`src/rtl/alu_rr_pkg.sv`:
```
// Shared definitions for the round-robin ALU scheduler.
// Holds the datapath widths, the ALU control codes and the output-register state encoding.
package alu_rr_pkg;

  localparam int unsigned DATA_W = 32;
  localparam int unsigned OP_W   = 4;
  localparam int unsigned PERF_W = 16;

  localparam logic [OP_W-1:0] OP_AND = 4'b0000;
  localparam logic [OP_W-1:0] OP_OR  = 4'b0001;
  localparam logic [OP_W-1:0] OP_ADD = 4'b0010;
  localparam logic [OP_W-1:0] OP_SUB = 4'b0110;
  localparam logic [OP_W-1:0] OP_SLT = 4'b0111;
  localparam logic [OP_W-1:0] OP_NOR = 4'b1100;

  typedef enum logic {
    ST_EMPTY = 1'b0,
    ST_FULL  = 1'b1
  } state_e;

endpackage

```
`src/rtl/alu32.sv`:
```
// ALU32: shared combinational 32-bit ALU.
// Ports: in0/in1 operands, ALUCtrl control code, ALUOut result, Zero (ALUOut == 0).
// Unknown control codes yield a zero result.
module ALU32
  import alu_rr_pkg::*;
(
  input  logic [DATA_W-1:0] in0,
  input  logic [DATA_W-1:0] in1,
  input  logic [OP_W-1:0]   ALUCtrl,
  output logic [DATA_W-1:0] ALUOut,
  output logic              Zero
);

  always_comb begin
    ALUOut = '0;
    case (ALUCtrl)
      OP_AND:  ALUOut = in0 & in1;
      OP_OR:   ALUOut = in0 | in1;
      OP_ADD:  ALUOut = in0 + in1;
      OP_SUB:  ALUOut = in0 - in1;
      OP_SLT:  ALUOut = {{(DATA_W-1){1'b0}}, (in0 < in1)};
      OP_NOR:  ALUOut = ~(in0 | in1);
      default: ALUOut = '0;
    endcase
    Zero = (ALUOut == '0);
  end

endmodule

```
`src/rtl/alu_rr_scheduler_rr_arbiter.sv`:
```
// rr_arbiter: combinational round-robin arbiter.
// Ports: req request vector, pointer (highest-priority index), enable (gates all grants),
//        grant one-hot, grant_idx encoded winner, any_grant.
module rr_arbiter #(
  parameter  int unsigned N     = 4,
  localparam int unsigned IDX_W = (N > 1) ? $clog2(N) : 1
) (
  input  logic [N-1:0]     req,
  input  logic [IDX_W-1:0] pointer,
  input  logic             enable,
  output logic [N-1:0]     grant,
  output logic [IDX_W-1:0] grant_idx,
  output logic             any_grant
);

  // Scan N positions starting at pointer, wrapping; first requester wins.
  always_comb begin
    int unsigned idx;
    idx       = 0;
    grant     = '0;
    grant_idx = '0;
    any_grant = 1'b0;
    for (int unsigned k = 0; k < N; k++) begin
      idx = 32'(pointer) + k;
      if (idx >= N) idx = idx - N;
      if (enable && !any_grant && req[IDX_W'(idx)]) begin
        grant[IDX_W'(idx)] = 1'b1;
        grant_idx          = IDX_W'(idx);
        any_grant          = 1'b1;
      end
    end
  end

endmodule

```
`src/rtl/alu_rr_scheduler.sv`:
```
// alu_rr_scheduler: shares one ALU32 among NUM_REQ requesters through a round-robin
// arbiter and a one-entry valid/ready output register.
// Ports: clk, rst_n (async active-low); req_valid/req_ready per requester;
//        req_in0/req_in1 packed 32-bit operands, req_op packed 4-bit codes;
//        rsp_valid/rsp_ready result handshake; rsp_data, rsp_zero, rsp_id result fields.
// Optional: define ALU_RR_SCHED_PERF_EN to add perf_grants/perf_stalls saturating counters.
module alu_rr_scheduler
  import alu_rr_pkg::*;
#(
  parameter int unsigned NUM_REQ = 4,
  parameter int unsigned ID_W    = 2
) (
  input  logic                      clk,
  input  logic                      rst_n,
  input  logic [NUM_REQ-1:0]        req_valid,
  output logic [NUM_REQ-1:0]        req_ready,
  input  logic [NUM_REQ*DATA_W-1:0] req_in0,
  input  logic [NUM_REQ*DATA_W-1:0] req_in1,
  input  logic [NUM_REQ*OP_W-1:0]   req_op,
  output logic                      rsp_valid,
  input  logic                      rsp_ready,
  output logic [DATA_W-1:0]         rsp_data,
  output logic                      rsp_zero,
  output logic [ID_W-1:0]           rsp_id
`ifdef ALU_RR_SCHED_PERF_EN
  ,
  output logic [PERF_W-1:0]         perf_grants,
  output logic [PERF_W-1:0]         perf_stalls
`endif
);

  state_e              state_q;
  logic [ID_W-1:0]     ptr_q;
  logic [ID_W-1:0]     ptr_d;
  logic                can_accept;
  logic [NUM_REQ-1:0]  grant;
  logic [ID_W-1:0]     grant_idx;
  logic                xfer;
  logic [DATA_W-1:0]   alu_a;
  logic [DATA_W-1:0]   alu_b;
  logic [OP_W-1:0]     alu_op;
  logic [DATA_W-1:0]   alu_out;
  logic                alu_zero;

  // Output slot is free if empty or being drained this cycle.
  assign can_accept = (state_q == ST_EMPTY) || rsp_ready;

  rr_arbiter #(.N(NUM_REQ)) u_arb (
    .req       (req_valid),
    .pointer   (ptr_q),
    .enable    (can_accept),
    .grant     (grant),
    .grant_idx (grant_idx),
    .any_grant (xfer)
  );

  // Grant is suppressed while reset is held so no requester sees a phantom accept.
  assign req_ready = grant & {NUM_REQ{rst_n}};

  // Steer the winner's operands into the shared ALU.
  assign alu_a  = req_in0[32'(grant_idx)*DATA_W +: DATA_W];
  assign alu_b  = req_in1[32'(grant_idx)*DATA_W +: DATA_W];
  assign alu_op = req_op[32'(grant_idx)*OP_W +: OP_W];

  ALU32 u_alu (
    .in0     (alu_a),
    .in1     (alu_b),
    .ALUCtrl (alu_op),
    .ALUOut  (alu_out),
    .Zero    (alu_zero)
  );

  assign ptr_d = (32'(grant_idx) == NUM_REQ - 1) ? '0 : ID_W'(grant_idx + 1'b1);

  // Output register, state and round-robin pointer.
  always_ff @(posedge clk or negedge rst_n) begin
    if (!rst_n) begin
      state_q  <= ST_EMPTY;
      ptr_q    <= '0;
      rsp_data <= '0;
      rsp_zero <= 1'b0;
      rsp_id   <= '0;
    end else if (xfer) begin
      state_q  <= ST_FULL;
      ptr_q    <= ptr_d;
      rsp_data <= alu_out;
      rsp_zero <= alu_zero;
      rsp_id   <= grant_idx;
    end else if (rsp_ready) begin
      state_q  <= ST_EMPTY;
    end
  end

  assign rsp_valid = (state_q == ST_FULL);

`ifdef ALU_RR_SCHED_PERF_EN
  // Saturating transfer and stall counters.
  always_ff @(posedge clk or negedge rst_n) begin
    if (!rst_n) begin
      perf_grants <= '0;
      perf_stalls <= '0;
    end else begin
      if (xfer && (perf_grants != '1)) perf_grants <= perf_grants + 1'b1;
      if (!xfer && (|req_valid) && (perf_stalls != '1)) perf_stalls <= perf_stalls + 1'b1;
    end
  end
`endif

endmodule
```
`config.mk`:
```
export PLATFORM = asap7
export DESIGN_NAME = alu_rr_scheduler
export DESIGN_NICKNAME = d
export VERILOG_FILES = /design/src/rtl/alu_rr_pkg.sv /design/src/rtl/alu32.sv /design/src/rtl/alu_rr_scheduler_rr_arbiter.sv /design/src/rtl/alu_rr_scheduler.sv
export SDC_FILE = /design/constraint.sdc
export NUM_CORES = 1
export LEC_CHECK = 0
export BUFFER_PORTS_ARGS = -buffer_cell BUFx2_ASAP7_75t_R
export CAP_MARGIN = 20
export CORE_MARGIN = 3
export CORE_UTILIZATION = 57
export CORNER = BC
export DETAILED_ROUTE_END_ITERATION = 12
export GPL_ROUTABILITY_DRIVEN = 0
export PLACE_DENSITY = 0.84
export SYNTH_ARGS = -nofsm -noshare
export SYNTH_HDL_FRONTEND = slang
export SYNTH_HIERARCHICAL = 1
export SYNTH_MINIMUM_KEEP_SIZE = 0
export SYNTH_SLANG_ARGS = --single-unit
```
`constraint.sdc`:
```
# times in ps, capacitances in fF
create_clock -name clk -period 680 [get_ports clk]
set_input_delay 0 -clock clk [delete_from_list [all_inputs] [get_ports clk]]
set_output_delay 0 -clock clk [all_outputs]
set_load 5 [all_outputs]
```
# --- Yosys cells after proc, flatten, opt, wreduce, memory -nomap -nowiden ---
# Cells that the tools add are included.
totals:
  out_inout_bits: 40
  inputBits: 279
  elab_cells: 99
  reg_bits: 38
classes:
  mux: 36
  magnitude_cmp: 13
  n_reduce_logical: 18
  bitwise_logic: 8
  n_addsub: 10
  shift: 3
  n_eq_ne: 6
op_table:
  columns: ["operator", "n"]
  rows:
  - ["$shiftx 128x8->32", 2]
  - ["$pmux 32 s6", 1]
  - ["$add 32x32->32", 1]
  - ["$and 32x32->32", 1]
  - ["$logic_not 32->1", 1]
  - ["$lt 32x32->1", 1]
  - ["$not 32->32", 1]
  - ["$or 32x32->32", 1]
  - ["$sub 32x32->32", 1]
  - ["$mux 2", 9]
  - ["$mux 4", 4]
  - ["$shiftx 16x5->4", 1]
  - ["$mux 1", 14]
  - ["$lt 2x3->1 const B", 4]
  - ["$or 4x4->4", 3]
  - ["$logic_and 1x1->1", 11]
  - ["$ge 3x3->1 const B", 3]
  - ["$bmux 1 s2", 4]
  - ["$demux 1 s2", 4]
  - ["$eq 4x3->1 const B", 2]
  - ["$ge 2x1->1 const B", 4]
  - ["$sub 2x1->2 const B", 4]
  - ["$add 2x2->3 const B", 2]
  - ["$and 4x4->4", 1]
  - ["other kinds (12)", 14]

# --- Longest topological paths before layout ---
# Gate-level depths: netlist (run 1).
depth:
  ltp_word: 23
  depth_mapped: 30
  mapped_depth_nobuf: 25

# --- Modules after synthesis ---
# Netlist (run 1), hierarchy kept.
by_module_without_submodules:
  columns: ["mod", "n_inst", "area_per_inst_um2", "seq_area_each_um2", "cells_each"]
  rows:
  - ["ALU32", 1, 97.496, 0.000, 914]
  - ["alu_rr_scheduler", 1, 73.396, 14.405, 687]
  - ["rr_arbiter", 1, 7.261, 0.000, 68]

# --- Worst setup path after synthesis (run 1) ---
# Ideal clock, no wire load.
synth_timing:
  kind: "register -> register"
  startpoint: "register ptr_q[0]"
  endpoint: "register rsp_zero"
  path_slack_ps: 97.9
  t_required_ps: 665.2
  setup_ps: 14.8
  stages_incl_launch_ff: 29
  arrival_ps: 567.3
  synth_period_minus_slack_ps: 582.1
  path_buffers: 4
  cell_sequence: "DFFASRHQNx1 > INVx1 > INVx2 > AND3x1 > OR4x1 > AND5x1 > OR4x1 > BUFx6f > BUFx6f > BUFx2 > OA211x2 > NOR2x2 > INVx1 > AND2x2 > FAx1 > INVx1 > MAJx2 > AO21x1 > OA221x2 > OA21x2 > OA21x2 > OR3x1 > AO221x1 > BUFx3 > NOR3x1 > AND4x1 > AND4x2 > AND2x2 > AO21x1"
synth_via:
  elab_chain_len: 23
  elab_cells_between_ends: 58
  cone_classes: "add/sub: 9; order compare: 5; eq/ne: 5; shift: 3; mux: 21; bitwise: 3; reduce/logical: 12"
synth_rtl:
  columns: ["element", "line", "rtl"]
  rows:
  - ["from (decl)", "alu_rr_scheduler.sv:33", "logic [ID_W-1:0] ptr_q;"]
  - ["from (signal assigned)", "alu_rr_scheduler.sv:85", "ptr_q <= ptr_d;"]
  - ["$ge 2x3->1 / $sub 2x1->2 (equally long branches)", "alu_rr_scheduler_rr_arbiter.sv:25", "if (idx >= N) idx = idx - N;"]
  - ["$mux 2", "alu_rr_scheduler_rr_arbiter.sv:25", null]
  - ["$bmux 1 s2", "alu_rr_scheduler_rr_arbiter.sv:26", "if (enable && !any_grant && req[IDX_W'(idx)]) begin"]
  - ["$mux 1 (not written as such)", "alu_rr_scheduler_rr_arbiter.sv:26", null]
  - ["$logic_and 1x1->1", "alu_rr_scheduler_rr_arbiter.sv:26", null]
  - ["$mux 1", "alu_rr_scheduler_rr_arbiter.sv:26", null]
  - ["$logic_not 1->1", "alu_rr_scheduler_rr_arbiter.sv:26", null]
  - ["$logic_and 1x1->1 (2 in a row)", "alu_rr_scheduler_rr_arbiter.sv:26", null]
  - ["[... 9 more ...]", null, null]
  - ["via grant_idx[1]", "alu_rr_scheduler.sv:37", "logic [ID_W-1:0] grant_idx;"]
  - ["$shiftx 128x8->32 (*)", "alu_rr_scheduler.sv:61", "assign alu_a = req_in0[32'(grant_idx)*DATA_W +: DATA_W];"]
  - ["via alu_a[0]", "alu_rr_scheduler.sv:39", "logic [DATA_W-1:0] alu_a;"]
  - ["parallel branches: the longest is 2 deep, another holds $sub 32x32->32", null, null]
  - ["$pmux 32 s6 (*)", "alu32.sv:16", "case (ALUCtrl)"]
  - ["via alu_out[0]", "alu_rr_scheduler.sv:42", "logic [DATA_W-1:0] alu_out;"]
  - ["$logic_not 32->1 (*)", "alu32.sv:25", "Zero = (ALUOut == '0);"]
  - ["via alu_zero", "alu_rr_scheduler.sv:43", "logic alu_zero;"]
  - ["to (signal assigned)", "alu_rr_scheduler.sv:87", "rsp_zero <= alu_zero;"]
  - ["to (decl)", "alu_rr_scheduler.sv:23", "output logic rsp_zero,"]
# Mark *: on every way through the listed nets, which the timed path passes. The select of a mux whose other input is x is not followed.
# A chain may end at the register's enable or synchronous reset.

# --- Worst setup path in the final report (run 1) ---
layout_timing:
  startpoint: "register ptr_q[1]"
  endpoint: "register rsp_zero"
layout_via:
  elab_chain_len: 23
  elab_cells_between_ends: 58
  cone_classes: "add/sub: 9; order compare: 5; eq/ne: 5; shift: 3; mux: 21; bitwise: 3; reduce/logical: 12"
layout_rtl:
  columns: ["element", "line"]
  rows:
  - ["$ge 2x3->1 / $sub 2x1->2 (equally long branches)", "alu_rr_scheduler_rr_arbiter.sv:25"]
  - ["$mux 2", "alu_rr_scheduler_rr_arbiter.sv:25"]
  - ["$bmux 1 s2", "alu_rr_scheduler_rr_arbiter.sv:26"]
  - ["$mux 1 (not written as such)", "alu_rr_scheduler_rr_arbiter.sv:26"]
  - ["$logic_and 1x1->1", "alu_rr_scheduler_rr_arbiter.sv:26"]
  - ["$mux 1", "alu_rr_scheduler_rr_arbiter.sv:26"]
  - ["$logic_not 1->1", "alu_rr_scheduler_rr_arbiter.sv:26"]
  - ["$logic_and 1x1->1 (2 in a row)", "alu_rr_scheduler_rr_arbiter.sv:26"]
  - ["[... 8 more ...]", null]
  - ["$mux 2 (*)", "alu_rr_scheduler_rr_arbiter.sv:26"]
  - ["via grant_idx[0]", "alu_rr_scheduler.sv:37"]
  - ["$shiftx 128x8->32 (*)", "alu_rr_scheduler.sv:61"]
  - ["via alu_a[0]", "alu_rr_scheduler.sv:39"]
  - ["parallel branches: the longest is 2 deep, another holds $sub 32x32->32", null]
  - ["$pmux 32 s6 (*)", "alu32.sv:16"]
  - ["$logic_not 32->1 (*)", "alu32.sv:25"]
  - ["via alu_zero", "alu_rr_scheduler.sv:43"]
# Marks and branches as above.

==> flow_metrics.tcl, run 1 <==
set metrics [dict create \
    outcome "completed" \
    r2r_end "rsp_zero" \
    area_delta_synth_final_pct 10.3 \
    skew_ps 2.31 \
    fin_setup_tns_ps 0 \
    cp_slowest_cell "OA211x2" \
    timing.fmax_mhz 1520 \
    critPathCaptureType "flop" \
    final_nets 2209 \
    synthCells 1669 \
    cts_buffers 5 \
    crit_buf_inv 5 \
    regToRegSetupSlack_ps 20 \
    drive_above_1_share 0.510 \
    grt_pass1_vias 14400 \
    ys_warn_count 34 \
    required_ps 711 \
    dp_hpwl_mm 4.76 \
    path_clk_slew_ps 17 \
    avgSynthCellArea_um2 0.107 \
    crit_family "compound AO/OA/AOI/OAI gates" \
    pre_cts_slack_ps 24.8 \
    finalHoldViolCount 0 \
    grt_use_total 0.113 \
    htree_num_levels 2 \
    first_iter_violations 513 \
    cp-start-kind "flop" \
    final_common_cell "BUFx2" \
    cts_setup_buffers 0 \
    drc 0 \
    cts-root-buf "BUFx4" \
    finalCriticalPeriod_ps 660 \
    slew_viol_final 0 \
    core_um2 304 \
    start_util 0.586 \
    slew_headroom 0.393 \
    ys_ff_latch 38 \
    criticalPathCategory "reg2reg" \
    syn_area_um2 178 \
    drv_cap 0 \
    fin_crit_sh 0.970 \
    die_area_um2 561 \
    avgViaCountPerCell 7.98 \
    die_y_um 23.7 \
    rows 64 \
    cp.arrival_ps 691 \
    worst_slew_pin_slew_ps 194 \
    timing.rr.start "ptr_q[1]" \
    grt_pass1_wl_mm 8.02 \
    hp-class "in2async" \
    routedWlPerCell_um 2.69 \
    port_buffers 318 \
    cts_tree "built" \
    drtPass1Iterations 4 \
    synth-async-reset-ratio 1.00 \
    postRouteAntennaNets 0 \
    diodes 0 \
    startpoint "ptr_q[1]" \
    clk_path_buf_depth 2 \
    die_w_um 23.7 \
    setup_viol 0 \
    boundaryPins 319 \
    routed_wl_mm 5.52 \
    rsz0062_at_grt "no" \
    final_cell_mix "BUFx2, INVx1, NAND2x1" \
    fin_ws_ps 20.4 \
    gr-total-overflow 0 \
    cts.sinks 38 \
    slowest_delay_ps 55 \
    vias 16400 \
    grt_start_max_net_pins 65 \
    crit_fanout 45 \
    r2r_cells 25 \
    synth_flop_cell "DFFASRHQNx1" \
    ys_types 59 \
    worstSkewPairLatency_ps 42 \
    synth-seq-area-share 0.0809 \
]
## worst reg2reg max path, stage delays in order, from the launching register on
cell	delay, ps
DFFASRHQNx1	44
INVx2	24
BUFx3	24
AO211x2	24
AO21x2	23
AND3x1	27
OA22x2	30
INVx3	29
OA211x2	79
NOR2x2	14
INVx1	15
AND2x2	19
FAx1	21
INVx1	12
MAJx2	25
AO21x1	19
OA221x2	30
OA21x2	27
OA21x2	25
AO221x1	24
AOI221x1	16
AND4x1	24
AND4x1	22
AND4x2	25
AND2x2	15
AO21x1	12
## worst max-delay path by stage
stage | to | cells after the start | slack [ps]
global route | rsp_zero | 25 | 11
finish | rsp_zero | 25 | 20
CTS | rsp_zero | 25 | 22
detailed placement | rsp_zero | 25 | 25
floorplan | rsp_zero | 28 | 98
global placement | rsp_zero | 25 | 36
## flip-flops by register name (all words and copies together) (netlist names)
register   count
rsp_valid      1
rsp_data      32
rsp_zero       1
rsp_id         2
ptr_q          2
## final cells by class
cell class / instances / area (um2)
Timing Repair Buffer: 348 / 26.1
Tap cell: 128 / 3.73
Clock inverter: 2 / 0.146
Clock buffer: 6 / 0.685
Sequential cell: 38 / 14.4
Inverter: 269 / 12.0
Tie cell: 38 / 1.66
Fill cell: 1734 / 108
Multi-Input combinational cell: 1228 / 138
## cell families after synthesis
logic type	count (synthesis)	synth area share
AO/OA/AOI/OAI	519	0.351
XOR/XNOR	69	0.0627
adder cells (fa/ha/maj)	49	0.0369
buffers and inverters	402	0.145
flip-flops	38	0.0809
other	1	0.000246
AND/OR/NAND/NOR	591	0.322
## Yosys cell counts, drive strengths merged (2+ instances only)
cell,count,area share
NOR3,7,0.0063
BUF,133,0.078
AO221,36,0.030
OA221,7,0.0092
OA222,6,0.0059
AO31,9,0.012
XOR2,33,0.030
OAI21,22,0.014
AO22,12,0.0088
AND3,48,0.024
OR5,3,0.0020
FA,2,0.0023
AO32,15,0.0098
AOI22,5,0.0041
OA31,2,0.0025
AO222,4,0.0039
AND2,120,0.060
AOI211,9,0.0088
AND5,4,0.0026
AO211,5,0.0065
OAI22,3,0.0025
MAJ,47,0.035
DFFASRHQN,38,0.081
AND4,28,0.016
OA211,172,0.11
OA22,4,0.0033
NAND2,197,0.097
XNOR2,36,0.033
INV,269,0.067
OR3,23,0.011
NOR2,111,0.077
OR2,37,0.018
AOI21,17,0.011
OA21,59,0.034
OR4,12,0.0069
AO21,120,0.059
AOI221,11,0.013
## through the flow
step	utilization	instance area [um2]	hold WS [ps]	instances
CTS	0.646	197	8.18	2057
global placement	0.642	195	25.1	2045
global route	0.646	197	6.10	2057
finish	0.646	197	1.32	2057
floorplan	-	180	-16.9	1706
detailed placement	0.642	195	25.0	2045
## repair_timing
action | 4_1_cts | 5_1_grt
setup endpoints to repair | 0 | 1
hold buffers | 4 | 0
endpoints found under the hold margin | 39 | 0
resized for setup | 0 | 2
## per-layer routing
| layer | track usage | up-vias | wire (um) |
|---|---|---|---|
| M6 | 0 | 0 | 8 |
| M5 | 0.0502 | 4 | 410 |
| M4 | 0.0919 | 244 | 1240 |
| M3 | 0.192 | 1519 | 2220 |
| M2 | 0.224 | 8432 | 1650 |
| M1 | - | 6207 | - |
| M7 | 0 | - | 0 |
Power of run 1 is not shown: default switching activity piles up to over one toggle a cycle in this logic, so the estimate is an artifact.
==> inputs of run 2 (changes only) <==
--- a/config.mk
+++ b/config.mk
@@ -8,5 +8,5 @@
 export BUFFER_PORTS_ARGS = -buffer_cell BUFx2_ASAP7_75t_R
 export CAP_MARGIN = 20
-export CORE_MARGIN = 3
+export CORE_MARGIN = 2
 export CORE_UTILIZATION = 57
 export CORNER = BC
==> constraint.sdc (replaced) <==
# times in ps, capacitances in fF
create_clock -name clk -period 680 [get_ports clk]
set_input_delay 0 -clock clk [delete_from_list [all_inputs] [get_ports clk]]
set_output_delay 0 -clock clk [all_outputs]
set_load 2 [all_outputs]
==> flow_metrics.tcl, run 2 (synthesis gave the netlist of run 1 again) <==
set metrics [dict create \
    core_um2 304 \
    htree_num_levels 2 \
    worst_slew_pin_slew_ps 137 \
    setup_viol 0 \
    finalHoldViolCount 0 \
    first_iter_violations 537 \
    rows 64 \
    fill_cells 1716 \
    grt_pass1_vias 14400 \
    cp.arrival_ps 692 \
    cts_buffers 5 \
    timing.fmax_mhz 1510 \
    area_delta_synth_final_pct 10.3 \
    cts.sinks 38 \
    grt_start_max_net_pins 60 \
    final_nets 2208 \
    fin_setup_tns_ps 0 \
    critPathCaptureType "flop" \
    die_area_um2 470 \
    required_ps 710 \
    criticalPathCategory "reg2reg" \
    hp-class "in2async" \
    crit_path_frequent_cell "AND4x1" \
    cp-start-kind "flop" \
    m4_length_mm 1.06 \
    boundaryPins 319 \
    crit_family "simple AND/OR/NAND/NOR gates" \
    avgViaCountPerCell 7.95 \
    routedWlPerCell_um 2.53 \
    reg_top3 "rsp_data (32), ptr_q (2), rsp_id (2)" \
    slowest_delay_ps 40 \
    die_w_um 21.7 \
    top_register "rsp_data" \
    cp_slowest_cell "DFFASRHQNx1" \
    port_buffers 318 \
    finalCriticalPeriod_ps 662 \
    path_clk_slew_ps 18 \
    postRouteAntennaNets 0 \
    routed_wl_mm 5.19 \
    drv_cap 0 \
    rsz0062_at_grt "no" \
    m3WireLength_mm 2.19 \
    drc 0 \
    grt_use_total 0.126 \
    drive_above_1_share 0.509 \
    skew_ps 2.27 \
    path_cells "INVx1, BUFx3, AND3x1, OR4x1, AND5x1, OR4x2, BUFx6f, BUFx6f, NAND2x1, OA211x2, NOR2x2, XOR2x2, AND4x1, OA211x2, OR2x2, OA33x2, AO32x1, AND4x1, AND4x1, AND4x1, AND5x1, AND4x2, AND2x2, AO21x1" \
    m2Wirelength_mm 1.65 \
    crit_buf_inv 4 \
    fin_crit_sh 0.974 \
    diodes 0 \
    crit_fanout 46 \
    grt_pass1_wl_mm 7.77 \
    cts-root-buf "BUFx4" \
    gr-total-overflow 0 \
    die_y_um 21.7 \
    cts_tree "built" \
    vias 16400 \
    outcome "completed" \
    start_util 0.586 \
    largest_reg_flops 32 \
    cts_resized 0 \
    dp_hpwl_mm 4.42 \
    drtPass1Iterations 4 \
    final_cell_mix "BUFx2, INVx1, NAND2x1" \
    slew_headroom 0.572 \
    slew_viol_final 0 \
    clk_path_buf_depth 2 \
    worstSkewPairLatency_ps 42 \
    final_common_cell "BUFx2" \
]
run 2: worst reg2reg max path, stage by stage, from the launching register on:
cell	delay, ps
DFFASRHQNx1	40
INVx1	30
BUFx3	30
AND3x1	15
OR4x1	35
AND5x1	23
OR4x2	37
BUFx6f	27
BUFx6f	49
NAND2x1	35
OA211x2	25
NOR2x2	14
XOR2x2	36
AND4x1	24
OA211x2	22
OR2x2	18
OA33x2	19
AO32x1	22
AND4x1	23
AND4x1	23
AND4x1	22
AND5x1	30
AND4x2	25
AND2x2	15
AO21x1	11
run 2: cell type report:
class                           count  area (um2)  share of cell area
Multi-Input combinational cell   1228         138               0.701
Tap cell                          128        3.73              0.0190
Tie cell                           38        1.66             0.00846
Inverter                          269        12.0              0.0609
Timing Repair Buffer              347        26.1               0.133
Clock buffer                        6       0.685             0.00349
Clock inverter                      2       0.146            0.000742
Sequential cell                    38        14.4              0.0733
run 2: worst paths after layout:
kind / startpoint / to / slack, ps / cells past startpoint
max in group asynchronous: rst_n / ptr_q[1] / 639 / 3
setup / recovery: ptr_q[1] / rsp_zero / 18 / 24
hold / removal: rst_n / rsp_data[3] / 2 / 3
min in group clk: rsp_ready / rsp_valid / 11 / 5
setup reg to reg: ptr_q[1] / rsp_zero / 18 / 24
hold reg to reg: rsp_id[0] / rsp_id[0] / 39 / 1
run 2: routing by layer:
metal / GRT usage / part of all wire / vias to the layer above
M6: 0 / 0.00058 / 0
M4: 0.0851 / 0.20 / 243
M5: 0.0447 / 0.056 / 2
M7: 0 / 0 / -
M2: 0.268 / 0.32 / 8345
M3: 0.224 / 0.42 / 1559
M1: - / - / 6206
run 2: through the flow:
stage | worst slack (ps) | instances | hold WS [ps] | util | cell area, um2
2_1_floorplan | 97.9 | 1706 | -16.9 | - | 180
3_3_place_gp | 46.6 | 2044 | 25.2 | 0.642 | 195
3_5_place_dp | 42.7 | 2044 | 24.8 | 0.642 | 195
4_1_cts | 38.6 | 2056 | 8.14 | 0.646 | 196
5_1_grt | 1.77 | 2056 | 8.17 | 0.646 | 196
6_report | 17.9 | 2056 | 2.37 | 0.646 | 196
run 2: repair_timing:
item	CTS	global route
endpoints found under the hold margin	39	0
setup buffers	0	0
hold buffers	4	0
Power of run 2 is left out for the same reason.
